<file path="src/rtl/cnt_bcd_display.sv">
// Samples an 8-bit count, converts it to 3-digit BCD with a bit-serial double-dabble engine,
// flags wrap-around between samples and scans the result onto a 3-digit 7-segment display.
module cnt_bcd_display #(
    parameter int unsigned SCAN_DIV = 4
) (
    input  logic        clk,
    input  logic        rst,
    input  logic [7:0]  cnt_in,
    input  logic        load,
    output logic        busy,
    output logic        bcd_valid,
    output logic [11:0] bcd,
    output logic        wrap,
    output logic [2:0]  an,
    output logic [6:0]  seg
);

    typedef enum logic [0:0] {StIdle, StShift} state_e;

    localparam logic [15:0] DivLast = 16'(SCAN_DIV - 1);

    state_e      state_q, state_d;
    logic [7:0]  sample_q, shift_q, prev_q;
    logic [11:0] scratch_q, scratch_next, bcd_q;
    logic [2:0]  bit_cnt_q;
    logic        valid_q, wrap_q;
    logic        accept, shifting, last;
    logic [15:0] div_q;
    logic [1:0]  digit_q;
    logic [2:0]  an_q;
    logic [6:0]  seg_q;
    logic [3:0]  digit_val;
    logic        blank;
    logic [6:0]  seg_d;

    function automatic logic [3:0] add3(input logic [3:0] d);
        return (d >= 4'd5) ? d + 4'd3 : d;
    endfunction

    function automatic logic [6:0] seg7(input logic [3:0] d);
        case (d)
            4'd0:    return 7'h3F;
            4'd1:    return 7'h06;
            4'd2:    return 7'h5B;
            4'd3:    return 7'h4F;
            4'd4:    return 7'h66;
            4'd5:    return 7'h6D;
            4'd6:    return 7'h7D;
            4'd7:    return 7'h07;
            4'd8:    return 7'h7F;
            4'd9:    return 7'h6F;
            default: return 7'h00;
        endcase
    endfunction

    always_ff @(posedge clk) begin
        if (rst) state_q <= StIdle;
        else     state_q <= state_d;
    end

    always_comb begin
        state_d = state_q;
        case (state_q)
            StIdle:  if (load) state_d = StShift;
            StShift: if (bit_cnt_q == 3'd7) state_d = StIdle;
            default: state_d = StIdle;
        endcase
    end

    always_comb begin
        busy     = (state_q == StShift);
        accept   = (state_q == StIdle) && load;
        shifting = (state_q == StShift);
        last     = shifting && (bit_cnt_q == 3'd7);
    end

    // Adjust every digit first, then shift in the next sample bit.
    always_comb begin
        scratch_next = {add3(scratch_q[11:8]), add3(scratch_q[7:4]), add3(scratch_q[3:0])};
        scratch_next = {scratch_next[10:0], shift_q[7]};
    end

    always_ff @(posedge clk) begin
        if (rst) begin
            sample_q  <= '0;
            shift_q   <= '0;
            prev_q    <= '0;
            scratch_q <= '0;
            bit_cnt_q <= '0;
            bcd_q     <= '0;
            valid_q   <= 1'b0;
            wrap_q    <= 1'b0;
        end else begin
            valid_q <= 1'b0;
            wrap_q  <= 1'b0;
            if (accept) begin
                sample_q  <= cnt_in;
                shift_q   <= cnt_in;
                scratch_q <= '0;
                bit_cnt_q <= '0;
            end else if (shifting) begin
                shift_q   <= {shift_q[6:0], 1'b0};
                scratch_q <= scratch_next;
                bit_cnt_q <= bit_cnt_q + 3'd1;
                if (last) begin
                    bcd_q   <= scratch_next;
                    valid_q <= 1'b1;
                    wrap_q  <= (sample_q < prev_q);
                    prev_q  <= sample_q;
                end
            end
        end
    end

    always_comb begin
        unique case (digit_q)
            2'd1:    begin digit_val = bcd_q[7:4];  blank = (bcd_q[11:4] == 8'h00); end
            2'd2:    begin digit_val = bcd_q[11:8]; blank = (bcd_q[11:8] == 4'h0);  end
            default: begin digit_val = bcd_q[3:0];  blank = 1'b0;                   end
        endcase
        seg_d = blank ? 7'h00 : seg7(digit_val);
    end

    // an/seg follow the digit index one cycle later, so every digit lags terminal count equally.
    always_ff @(posedge clk) begin
        if (rst) begin
            div_q   <= '0;
            digit_q <= '0;
            an_q    <= 3'b001;
            seg_q   <= 7'h3F;
        end else begin
            if (div_q == DivLast) begin
                div_q   <= '0;
                digit_q <= (digit_q == 2'd2) ? 2'd0 : digit_q + 2'd1;
            end else begin
                div_q <= div_q + 16'd1;
            end
            an_q  <= 3'b001 << digit_q;
            seg_q <= seg_d;
        end
    end

    assign bcd_valid = valid_q;
    assign bcd       = bcd_q;
    assign wrap      = wrap_q;
    assign an        = an_q;
    assign seg       = seg_q;

endmodule

</file>
<file path="config.mk">
export PLATFORM = ihp-sg13g2
export DESIGN_NAME = cnt_bcd_display
export DESIGN_NICKNAME = d
export VERILOG_FILES = /design/src/rtl/cnt_bcd_display.sv
export SDC_FILE = /design/constraint.sdc
export NUM_CORES = 1
export LEC_CHECK = 0
export ABC_AREA = 1
export BUFFER_PORTS_ARGS = -buffer_cell sg13g2_buf_2
export CORE_UTILIZATION = 58
export CTS_CLUSTER_SIZE = 4
export DETAILED_ROUTE_END_ITERATION = 10
export GPL_ROUTABILITY_DRIVEN = 0
export GPL_TIMING_DRIVEN = 0
export PLACE_DENSITY = 0.81
export SYNTH_ARGS = -nofsm -noshare
export SYNTH_HDL_FRONTEND = slang
export SYNTH_SLANG_ARGS = --single-unit
</file>
<file path="constraint.sdc">
create_clock -name clk -period 2.07 [get_ports clk]
set_clock_uncertainty 0.2 [all_clocks]
set_input_delay 0.3105 -clock clk [delete_from_list [all_inputs] [get_ports clk]]
set_output_delay 0.3105 -clock clk [all_outputs]
set_load 0.005 [all_outputs]
</file>
# [Yosys cells after proc, flatten, opt, wreduce, memory -nomap -nowiden]
# Memories as Yosys holds them, arrays and structs flattened.
# Cells that the tools add are included.
[op_classes] n_eq_ne=4 muxes=13 shift=1 bitwise=3 n_reduce_logical=11 add_sub_neg=6 order_cmp=4
[op_table] op="$add A16 B1 Y16 const B" n=1
[op_table] op="$eq A16 B2 Y1 const B" n=1
[op_table] op="$mux W8" n=2
[op_table] op="$ge A4 B3 Y1 const B" n=3
[op_table] op="$add A4 B2 Y4 const B" n=2
[op_table] op="$logic_not A8 Y1" n=1
[op_table] op="$lt A8 B8 Y1" n=1
[op_table] op="$mux W4" n=2
[op_table] op="$pmux W4 S2" n=1
[op_table] op="$mux W6" n=1
[op_table] op="$reduce_or A2 Y1" n=3
[op_table] op="$logic_not A4 Y1" n=1
[op_table] op="$pmux W1 S2" n=2
[op_table] op="$reduce_or A4 Y1" n=1
[op_table] op="$add A3 B1 Y3 const B" n=1
[op_table] op="$add A3 B2 Y3 const B" n=1
[op_table] op="$eq A3 B3 Y1 const B" n=1
[op_table] op="$mux W1" n=3
[op_table] op="$mux W3" n=1
[op_table] op="$not A1 Y1" n=3
[op_table] op="$reduce_and A3 Y1" n=1
[op_table] op="$reduce_or A3 Y1" n=1
[op_table] op="$shl A1 B2 Y3 const A" n=1
[op_table] op="$add A2 B1 Y2 const B" n=1
[op_table] op="other kinds (5)" n=6
[word_totals] register_bits=82 word_cells=57 mem_count=1 output_inout_bits=25 rom_bits=112
[mem_list] memory="(no name shown)" depth=16 width=7 rd=1 rd_ports_with_merged_regs=0 write_ports=0 line="41" source="case (d)"

# [Longest topological paths before layout]
# Gate-level depths: netlist of the first run.
[depth] ltp_word=4 depth_mapped=12

# [Worst setup path after synthesis of the first run]
# OpenSTA, ideal clock, no wires.
[synth_path] kind="register -> register" start="register div_q[2]" end="register div_q[15]" arrival_time_ns=1.188 setup_slack_ns=0.563 stages_incl_launch_ff=10 n_path_buf=0 cell_sequence="dfrbpq_1 -> inv_1 -> nor3_2 -> nand4_1 -> nor3_2 -> nand4_1 -> nor3_2 -> nand2_2 -> nand2b_2 -> nor2b_2"
[synth_via] elab_chain_cells=2 word_cells_on_any_way=3 cone_classes="1 x add/sub; 1 x eq/ne; 1 x reduce/logical"
[synth_rtl] element="start: declaration" line="28" source="logic [15:0] div_q;"
[synth_rtl] element="start signal: assignment" line="136" source="div_q <= div_q + 16'd1;"
[synth_rtl] element="branches (longest 2 deep; another with $add A16 B1 Y16)"
# Several ways; the timed one is not identified.
# A chain may end at the register's enable or synchronous reset.

# [Final worst setup path of the first run]
[layout_path] start="register state_q (netlist: busy)" end="register prev_q[5]"
[layout_via] elab_chain_cells=4 word_cells_on_any_way=5 cone_classes="2 x bitwise; 3 x reduce/logical"
[layout_rtl] element="start: declaration" line="22" source="state_e state_q, state_d;"
[layout_rtl] element="start signal: assignment" line="57" source="if (rst) state_q <= StIdle;"
[layout_rtl] element="start signal: assignment" line="58" source="else state_q <= state_d;"
[layout_rtl] element="$not A1 Y1"
[layout_rtl] element="$logic_and A1 B1 Y1" line="72" source="accept = (state_q == StIdle) && load;"
[layout_rtl] element="$not A1 Y1 (no line)"
[layout_rtl] element="$reduce_and A3 Y1 (no line) *"
[layout_rtl] element="end signal: assignment" line="109" source="prev_q <= sample_q;"
[layout_rtl] element="end: declaration" line="23" source="logic [7:0] sample_q, shift_q, prev_q;"
# Mark *: on every way between the ends. The rest lies on a longest branch, timed or not.

==> results of run 1 <==
[power groups by stage]
stage	registers, W	logic (W)	clock network [W]
finish	0.00220	0.000160	0.00101
global placement	0.00222	0.000138	0
floorplan	0.00222	0.000102	0
detailed placement	0.00223	0.000149	0
global route	0.00221	0.000182	0.00110
CTS	0.00220	0.000156	0.00103
[cells in the final DEF (no fill, tap or decap)]
cell type and count:
dlygate4sd3_1 6, nor2_1 51, buf_8 16, nand4_1 3, inv_2 2, nor4_1 4, nand2_1 56, nand2_2 2
nand2b_2 1, xnor2_1 6, and2_1 1, and3_1 1, a221oi_1 6, nor2b_1 10, buf_1 24, nand3_1 2
nor3_2 3, a22oi_1 11, nor3_1 18, tiehi 82, dfrbpq_1 82, buf_4 1, a21oi_1 34, nor2b_2 2
inv_1 67, o21ai_1 46, a21o_1 4, nand2b_1 2, nand3b_1 1, buf_2 35
[layer usage]
| metal | vias to the layer above | track usage [%] |
|---|---|---|
| Metal1 | 1670 | - |
| Metal5 | - | 0 |
| Metal3 | 54 | 11.34 |
| Metal4 | 0 | 0 |
| Metal2 | 1334 | 20.32 |
[through the flow]
| stage | hold WS [ns] | util (%) | std cells | area (sq um) | power, W |
|---|---|---|---|---|---|
| global placement | 0.07141 | 67.41 | 529 | 7671 | 0.002362 |
| detailed placement | 0.09409 | 68.24 | 542 | 7766 | 0.002375 |
| CTS | 0.01124 | 73.07 | 578 | 8315 | 0.003392 |
| finish | 0.02991 | 73.21 | 579 | 8332 | 0.003372 |
| global route | 0.01051 | 73.21 | 579 | 8332 | 0.003485 |
| floorplan | 0.05789 | - | 495 | 7363 | 0.002323 |
[kinds of logic (layout without fill, tap and decap cells)]
| kind of cell | count (synthesis) | in the layout |
|---|---|---|
| flops | 82 | 82 |
| xor+xnor | 6 | 6 |
| simple gates | 157 | 157 |
| compound gates | 101 | 101 |
| other cells | 1 | 82 |
| buf+inv | 67 | 151 |
[area by class of cell]
cell class	count	area share (%)
inverters	55	3.637
tie cells	82	7.143
plain buffers	12	1.067
flip-flops and latches	82	48.21
repair buffers	53	6.010
clock buffers	17	4.704
clock inverters	14	0.9146
multi-input cells	264	28.31
[sequential cells by signal, summed over array words and instances (netlist names), 2 cells and up]
name / flops
div_q: 16
bcd: 12
sample_q: 8
scratch_q: 12
prev_q: 8
digit_q: 2
seg: 7
bit_cnt_q: 3
shift_q: 8
an: 3
[tightest hold or removal path, delay by kind of cell]
family / cells / cell delay (ns)
buffers and inverters: 1 / 0.06
and+or+nand+nor: 2 / 0.11
AOI/OAI and AO/OA: 1 / 0.05
[path summary, 6_finish.rpt]
| path | start | endpoint | slack [ns] | depth (start not counted) |
|---|---|---|---|---|
| setup / recovery | busy | prev_q[5] | 0.31 | 12 |
| hold / removal | cnt_in[5] | sample_q[5] | 0.03 | 4 |
| setup reg to reg | busy | prev_q[5] | 0.31 | 12 |
| hold reg to reg | div_q[0] | div_q[0] | 0.09 | 1 |
==> metrics.cfg, run 1 <==
[logic_synthesis]
yosysUniqueCellTypes=27
ys_warn_count=1
syn_area_per_cell_sq_um=16.36
synth_mux_area_share_pct=0
synth_top_cells_by_area=dfrbpq_1 (59%), o21ai_1 (6.2%), nand2_1 (6.0%), nor2_1 (5.5%), a21oi_1 (4.6%)
synth.top_cell.area_share_pct=59.30
synth_top_area_cell=dfrbpq_1
synthTopCellsByCount=dfrbpq_1 (82), nand2_1 (56), inv_1 (53)
main_combinational_cell_family_by_area_after_synthesis=simple AND/OR/NAND/NOR gates
synthesis.instances=414
synth-seq-area-share_pct=59.30
synth_simple_gate_area_share_pct=19.02
synth_compound_gate_area_share_pct=14.51
ys_seq_elements=82
most_common_flop_cell_mapped_by_yosys=dfrbpq_1
synthMostInstantiatedCell=dfrbpq_1
netlist_area_sq_mm=0.006775
post_synth_xor_area_fraction_pct=1.286

[power_and_ir_drop]
power.ir.vdd_worst_v=0.006647
power.share.clock_pct=29.9
switching_share_pct=15.69
power_per_cell_area_mw_per_mm2=404.8
relative_contribution_of_sequential_cells_to_total_power_pct=65.3
power_switching_w=0.0005292
power_report.internal_total_w=0.002843
p_leak_nw=233.8
part_of_the_power_in_combinational_logic_pct=4.7

[layout]
layout-drive-gt1-share_pct=10.71
multi_input_area_sq_mm=0.002359
flow.area_growth_from_synthesis_pct=22.98
regArea_sq_mm=0.004017
n_fill_cell=516
antenna-diode-count=0
final_nets=578

[timing]
setup_ws_ns=0.3066
fin_tns_setup_ns=0
worst-slew-pin-transition_ns=0.2864
grt_setup_unrepaired=false
max_freq_mhz=567.1
drv_fanout=1
report.final.setup_viol=0
final.period_utilization_pct=85.19
relSlewSlack_pct=88.58
post-route-min-period_ns=1.763
slew_violations=0
timing.final.hold_violations=0

[routing]
ratio_of_routed_vias_to_standard_cells=5.282
drt_drc_violations_left=0
via_count=3058
drt_iter0_drc=162
detailroute.wirelength.metal3_um=4365
routed_wirelength_um=10750
firstDrtPassIters=4
drt.antenna.violating_nets=0
metal2_length_um=6135
top_layer=Metal4
average_detailed_routed_wire_length_per_instance_um=18.56
wl_metal4_um=245

[clocking]
cts_max_level=4
post_cts_repair_setup_buffers=0
tritoncts=built
insertion_delay_ns=0.32
ctsHoldBuffers=5
clock_tree.root_cell=buf_4
clk_path_buf_depth=2
post_cts_resize_count=0
numCtsBuffers=17
cts.clk_slew.worst_paths_ns=0.03
clock_sink_count=82

[die]
floorplan.die_area_sq_mm=0.02047
starting_density_of_the_core_pct=59.53
dieWidth_um=143.1
tap-cell-count=0
top_level_ports=36
dieHeight_um=143.1
num_rows=28
core_area_sq_mm=0.01138

[critical_path]
worst_setup_path_end_kind=register
crit_type=reg2reg
crit_slowest_cell=dfrbpq_1
startpoint_type=register
critical_path_peak_fanout=8
critical_path.top_delay_family=buffers and inverters
buffers_inverters_on_critical_path=7
required_time_worst_endpoint_ns=2.06
worst_path_cell_chain=buf_2 -> nand2_1 -> inv_1 -> nand2_1 -> inv_1 -> nand2_1 -> nor2_1 -> inv_1 -> buf_1 -> buf_1 -> buf_1 -> o21ai_1
worst-endpoint-arrival_ns=1.76
critPathMaxStageDelay_ns=0.18

[placement]
place_ws_ns=0.3238
numPortBuffers=34
detailed_place_hpwl_um=8339

[global_routing]
gr-total-overflow=0
pin_count_of_the_biggest_net_entering_global_routing=17
vias_in_the_first_global_route=3052
global_route.usage.total_pct=7.654
grt_antenna_before_repair=0
grt_pass1_wl_um=17870

[flow_run]
maxCapViolations=0

[run_status]
violated_checks=fanout limit
run_status=finished, violations left

[worst_hold_path]
hp-class=in2reg

(Power assumes the default switching activity.)
==> run 2, diff against run 1 <==
ABC_AREA = default   (was 1)
CORE_UTILIZATION = 59   (was 58)
==> metrics.cfg, run 2 <==
[clocking]
insertion_delay_ns=0.33  ; was 0.32 ns
clock_tree.root_cell=buf_4  ; unchanged
numCtsBuffers=17  ; unchanged
cts.clk_slew.worst_paths_ns=0.03  ; about the same
clk_path_buf_depth=2  ; unchanged
post_cts_resize_count=0  ; unchanged
clock_sink_count=82  ; unchanged
cts_max_level=4  ; unchanged
tritoncts=built  ; unchanged

[logic_synthesis]
netlist_area_sq_mm=0.007773  ; was 0.006775 sq mm
synth_top_cells_by_area=dfrbpq_1 (52%), nor2_1 (6.6%), a21oi_1 (6.2%), nand2_1 (5.9%), o21ai_1 (3.2%)  ; was dfrbpq_1 (59%), o21ai_1 (6.2%), nand2_1 (6.0%), nor2_1 (5.5%), a21oi_1 (4.6%)
synth_top_area_cell=dfrbpq_1  ; unchanged
synth_simple_gate_area_share_pct=23.55  ; was 19.02%
synthesis.instances=477  ; was 414
main_combinational_cell_family_by_area_after_synthesis=simple AND/OR/NAND/NOR gates  ; unchanged
synth.top_cell.area_share_pct=51.68  ; was 59.30%
post_synth_xor_area_fraction_pct=3.922  ; was 1.286%
synthMostInstantiatedCell=dfrbpq_1  ; unchanged
synth_compound_gate_area_share_pct=11.34  ; was 14.51%
synth_mux_area_share_pct=3.455  ; was 0%
yosysUniqueCellTypes=36  ; was 27
ys_seq_elements=82  ; unchanged
most_common_flop_cell_mapped_by_yosys=dfrbpq_1  ; unchanged
synthTopCellsByCount=dfrbpq_1 (82), nor2_1 (71), nand2_1 (63)  ; was dfrbpq_1 (82), nand2_1 (56), inv_1 (53)
ys_warn_count=1  ; unchanged
synth-seq-area-share_pct=51.68  ; was 59.30%
syn_area_per_cell_sq_um=16.30  ; was 16.36 sq um

[placement]
numPortBuffers=33  ; was 34
place_ws_ns=0.2621  ; was 0.3238 ns
numPlacedInstances=615  ; was 542
detailed_place_hpwl_um=10310  ; was 8339 um

[power_and_ir_drop]
relative_contribution_of_sequential_cells_to_total_power_pct=64.6  ; was 65.3%
switching_share_pct=16.04  ; was 15.69%
power.share.clock_pct=30.3  ; was 29.9%
power_switching_w=0.0005436  ; was 0.0005292 W
power_report.internal_total_w=0.002845  ; was 0.002843 W
part_of_the_power_in_combinational_logic_pct=5.1  ; was 4.7%
p_leak_nw=242.5  ; was 233.8 nW
power_per_cell_area_mw_per_mm2=359.3  ; was 404.8 mW/mm^2
power.ir.vdd_worst_v=0.004822  ; was 0.006647 V
report.power.total_w=0.003389  ; was 0.003372 W

[critical_path]
worst-endpoint-arrival_ns=1.84  ; was 1.76 ns
ff2ff_setup_slack_ns=0.25  ; was 0.31 ns
startpoint_type=register  ; unchanged
worst_setup_path_end_kind=register  ; unchanged
worst-r2r-cell-count=9  ; was 12
crit_type=reg2reg  ; unchanged
critical_path_peak_fanout=8  ; unchanged
required_time_worst_endpoint_ns=2.08  ; was 2.06 ns

[routing]
average_detailed_routed_wire_length_per_instance_um=20.81  ; was 18.56 um
metal2_length_um=7254  ; was 6135 um
routed_wirelength_um=13610  ; was 10750 um
firstDrtPassIters=4  ; unchanged
drt_drc_violations_left=0  ; unchanged
drt_iter0_drc=206  ; was 162
detailroute.wirelength.metal3_um=5603  ; was 4365 um
drt.antenna.violating_nets=0  ; unchanged
ratio_of_routed_vias_to_standard_cells=5.570  ; was 5.282
wl_metal4_um=743  ; was 245 um
via_count=3643  ; was 3058

[layout]
final_nets=653  ; was 578
mostFrequentLayoutCells=dfrbpq_1 (82), tiehi (82), nor2_1 (71)  ; was dfrbpq_1 (82), tiehi (82), inv_1 (67)
flow.area_growth_from_synthesis_pct=21.36  ; was 22.98%
antenna-diode-count=0  ; unchanged
final-instance-count-excl-fill=654  ; was 579
layout-drive-gt1-share_pct=12.54  ; was 10.71%
finalCoreUtilization_pct=75.33  ; was 73.21%
regMostFlops=div_q  ; unchanged
largest_register_ffs=16  ; unchanged

[worst_hold_path]
hold_depth=2  ; was 4
hp-class=in2reg  ; unchanged

[timing]
drv_fanout=1  ; unchanged
final.period_utilization_pct=88.15  ; was 85.19%
setup_ws_ns=0.2453  ; was 0.3066 ns
report.final.setup_viol=0  ; unchanged
worst-slew-pin-transition_ns=0.2426  ; was 0.2864 ns
slew_violations=0  ; unchanged
relSlewSlack_pct=90.33  ; was 88.58%
max_freq_mhz=548.0  ; was 567.1 MHz
fin_tns_setup_ns=0  ; unchanged
post-route-min-period_ns=1.825  ; was 1.763 ns
grt_setup_unrepaired=false  ; unchanged
timing.final.hold_violations=0  ; unchanged

[global_routing]
vias_in_the_first_global_route=3550  ; was 3052
grt_pass1_wl_um=22230  ; was 17870 um
grt_antenna_before_repair=0  ; unchanged
global_route.usage.total_pct=8.740  ; was 7.654%
pin_count_of_the_biggest_net_entering_global_routing=17  ; unchanged
gr-total-overflow=0  ; unchanged

[die]
starting_density_of_the_core_pct=62.07  ; was 59.53%
core_area_sq_mm=0.01252  ; was 0.01138 sq mm
tap-cell-count=0  ; unchanged
dieHeight_um=149.8  ; was 143.1 um
num_rows=29  ; was 28
floorplan.die_area_sq_mm=0.02243  ; was 0.02047 sq mm
dieWidth_um=149.8  ; was 143.1 um
top_level_ports=36  ; unchanged

[run_status]
run_status=finished, violations left  ; unchanged
violated_checks=fanout limit  ; unchanged

[flow_run]
maxCapViolations=0  ; unchanged

## run 2: kinds of logic after synthesis
kind of cell,Yosys count
compound gates,93
xor+xnor,21
buf+inv,46
flops,82
mux,14
other cells,1
simple gates,220
## run 2: worst max-delay path, stage by stage, from the launching register on
cell and delay, ns:
dfrbpq_1 0.25, buf_16 0.11, buf_1 0.19, mux2_1 0.22
mux2_2 0.18, buf_16 0.09, buf_1 0.13, o21ai_1 0.14
nand4_1 0.13, nor2b_1 0.06
## run 2: area by class of cell
class / instances / area (sq um)
plain buffers: 35 / 401.0
clock buffers: 17 / 391.9
clock inverters: 14 / 76.20
fillers: 575 / 3090
inverters: 11 / 61.69
multi-input cells: 348 / 3286
flip-flops and latches: 82 / 4017
tie cells: 82 / 595.1
repair buffers: 65 / 604.2
## run 2: metal layers
layer | share of wire [%] | vias to the layer above | GRT usage, %
Metal1 | - | 1916 | -
Metal5 | 0.088 | - | 0
Metal2 | 53 | 1596 | 23.25
Metal3 | 41 | 125 | 12.73
Metal4 | 5.5 | 6 | 0.1850
## run 2: power groups by stage
stage	Clock, W	Combinational [W]	Sequential, W
after floorplan	0	0.000112	0.00221
after global placement	0	0.000148	0.00221
after detailed placement	0	0.000159	0.00221
after CTS	0.00104	0.000169	0.00219
after global routing	0.00111	0.000195	0.00219
final	0.00103	0.000174	0.00219
## run 2: what timing repair did
item	in CTS	in global routing
hold endpoints to repair	9	0
setup buffers	0	0
hold buffers	8	0
## run 2: path summary, 6_finish.rpt
kind / from / endpoint
max reg2reg: digit_q[1] / seg[6]
min reg2reg: prev_q[0] / prev_q[0]
min: rst / bcd_valid
max: digit_q[1] / seg[6]
## run 2: metrics by stage
| stage | hold slack, ns | cell area, sq um |
|---|---|---|
| floorplan | 0.07222 | 8361 |
| global placement | 0.08392 | 8660 |
| detailed placement | 0.08880 | 8834 |
| CTS | 0.03906 | 9433 |
| global route | 0.03808 | 9433 |
| finish | 0.04496 | 9433 |
==> run 3, diff against run 2 <==
RECOVER_POWER = 50   (was default)
SETUP_SLACK_MARGIN = 0.4   (was default)
TNS_END_PERCENT = 30   (was default)
==> metrics.cfg, run 3 (synthesized netlist as in run 2, its figures left out) <==
[global_routing]
grt_antenna_before_repair=0  ; unchanged
pin_count_of_the_biggest_net_entering_global_routing=17  ; unchanged
globalRoutemetal2Util_pct=22.98  ; was 23.25%
global_routing_metal4_resource_utilization_pct=0.2055  ; was 0.1850%
gr-total-overflow=0  ; unchanged
global_route.usage.total_pct=8.717  ; was 8.740%
grt_most_used_layer=Metal2  ; unchanged
metal3_layer_usage_reported_by_global_route_pct=12.84  ; was 12.73%
vias_in_the_first_global_route=3555  ; was 3550
grt_pass1_wl_um=22210  ; was 22230 um

[critical_path]
path_common_cell=buf_1
critical_path_peak_fanout=8  ; unchanged
required_time_worst_endpoint_ns=2.09  ; was 2.08 ns
startpoint_type=register  ; unchanged
critical_path.top_delay_family=buffers and inverters  ; unchanged
ff2ff_setup_slack_ns=0.32  ; was 0.25 ns
critPathMaxStageDelay_ns=0.21  ; was 0.25 ns
crit_slowest_cell=dlygate4sd2_1  ; was dfrbpq_1
crit_type=reg2reg  ; unchanged
buffers_inverters_on_critical_path=5  ; was 4
worst_setup_path_end_kind=register  ; unchanged
worst-endpoint-arrival_ns=1.77  ; was 1.84 ns
worst_path_cell_chain=dlygate4sd2_1 -> buf_1 -> nand3_1 -> buf_1 -> nor2_1 -> buf_2 -> buf_1 -> nand3_1 -> and3_1  ; was buf_16 -> buf_1 -> mux2_1 -> mux2_2 -> buf_16 -> buf_1 -> o21ai_1 -> nand4_1 -> nor2b_1

[routing]
drt_drc_violations_left=0  ; unchanged
routed_wirelength_um=13750  ; was 13610 um
drt.antenna.violating_nets=0  ; unchanged
ratio_of_routed_vias_to_standard_cells=5.511  ; was 5.570
firstDrtPassIters=4  ; unchanged
average_detailed_routed_wire_length_per_instance_um=20.96  ; was 20.81 um
via_count=3615  ; was 3643
drt_iter0_drc=171  ; was 206

[layout]
regMostFlops=div_q  ; unchanged
multi_input_area_sq_mm=0.003293  ; was 0.003286 sq mm
final_common_cell=tiehi
antenna-diode-count=0  ; unchanged
layout-drive-gt1-share_pct=9.146  ; was 12.54%
regArea_sq_mm=0.004019  ; was 0.004017 sq mm
final_nets=655  ; was 653
finalInstanceArea_sq_mm=0.009426  ; was 0.009433 sq mm
flow.area_growth_from_synthesis_pct=21.27  ; was 21.36%
mostFrequentLayoutCells=tiehi (82), dfrbpq_1 (81), nor2_1 (72)  ; was dfrbpq_1 (82), tiehi (82), nor2_1 (71)
n_fill_cell=600  ; was 575
largest_register_ffs=16  ; unchanged

[worst_hold_path]
hp-class=in2reg  ; unchanged

[die]
starting_density_of_the_core_pct=62.07  ; unchanged
dieWidth_um=149.8  ; unchanged
num_rows=29  ; unchanged
floorplan.die_area_sq_mm=0.02243  ; unchanged
core_area_sq_mm=0.01252  ; unchanged
top_level_ports=36  ; unchanged
dieHeight_um=149.8  ; unchanged
tap-cell-count=0  ; unchanged

[run_status]
violated_checks=fanout limit  ; unchanged
run_status=finished, violations left  ; unchanged

[clocking]
clock_tree.root_cell=buf_4  ; unchanged
numCtsBuffers=17  ; unchanged
clock_sink_count=82  ; unchanged
clk_path_buf_depth=2  ; unchanged
tritoncts=built  ; unchanged
cts.clk_slew.worst_paths_ns=0.03  ; about the same
cts_max_level=4  ; unchanged
insertion_delay_ns=0.33  ; about the same

[power_and_ir_drop]
power_per_cell_area_mw_per_mm2=359.2  ; was 359.3 mW/mm^2
p_leak_nw=238.1  ; was 242.5 nW
power.ir.vdd_worst_v=0.003856  ; was 0.004822 V

[timing]
fin_tns_setup_ns=0  ; unchanged
grt_setup_unrepaired=true  ; was false
timing.final.hold_violations=0  ; unchanged
slew_violations=0  ; unchanged
report.final.setup_viol=0  ; unchanged
final.period_utilization_pct=84.63  ; was 88.15%
worst-slew-pin-transition_ns=0.2493  ; was 0.2426 ns
drv_fanout=1  ; unchanged
max_freq_mhz=570.8  ; was 548.0 MHz
post-route-min-period_ns=1.752  ; was 1.825 ns
relSlewSlack_pct=90.06  ; was 90.33%

[flow_run]
maxCapViolations=0  ; unchanged

[placement]
numPortBuffers=33  ; unchanged
detailed_place_hpwl_um=10310  ; unchanged
detailed_place.area_sq_mm=0.008834  ; unchanged

## run 3: final cells by class
| class | count | area share, % |
|---|---|---|
| clock inverter | 14 | 0.8085 |
| clock buffer | 17 | 4.158 |
| timing repair buffer | 67 | 6.314 |
| sequential | 82 | 42.64 |
| multi-input combinational | 348 | 34.94 |
| inverter | 11 | 0.6352 |
| buffer | 35 | 4.196 |
| tie | 82 | 6.314 |
## run 3: stage by stage
step	setup slack (ns)	hold slack [ns]	utilization [%]	std cells	power, W
after floorplan	0.7306	0.07222	-	558	0.002318
after global placement	0.6572	0.08392	69.15	591	0.002356
after detailed placement	0.2621	0.08880	70.54	615	0.002369
after CTS	0.3813	0.03906	75.50	656	0.003402
after global routing	0.2021	0.05137	75.27	656	0.003493
final	0.3181	0.05804	75.27	656	0.003386
## run 3: timing repair
action / CTS / global route
gates resized for setup: 3 / 10
pin swaps: 2 / 2
setup buffers: 2 / 0
endpoints found under the setup margin: 17 / 38
endpoints found under the hold margin: 9 / 0
hold buffers: 8 / 0
## run 3: where the power goes
group | internal (W) | switching (W)
Clock | 0.000603 | 0.000423
Combinational | 0.0000702 | 0.000102
Sequential | 0.00217 | 0.0000171
Total | 0.00284 | 0.000542
## run 3: layer usage
metal	wire length (um)	share of wire (%)
Metal5	36	0.26
Metal4	579	4.2
Metal3	5643	41
Metal2	7488	54
## run 3: path summary, 6_finish.rpt
kind                                 from         to  depth (start not counted)
worst max-delay path                 busy    bcd[10]                          9
worst min register to register  prev_q[0]  prev_q[0]                          2
worst max register to register       busy    bcd[10]                          9
worst min-delay path                  rst  bcd_valid                          2
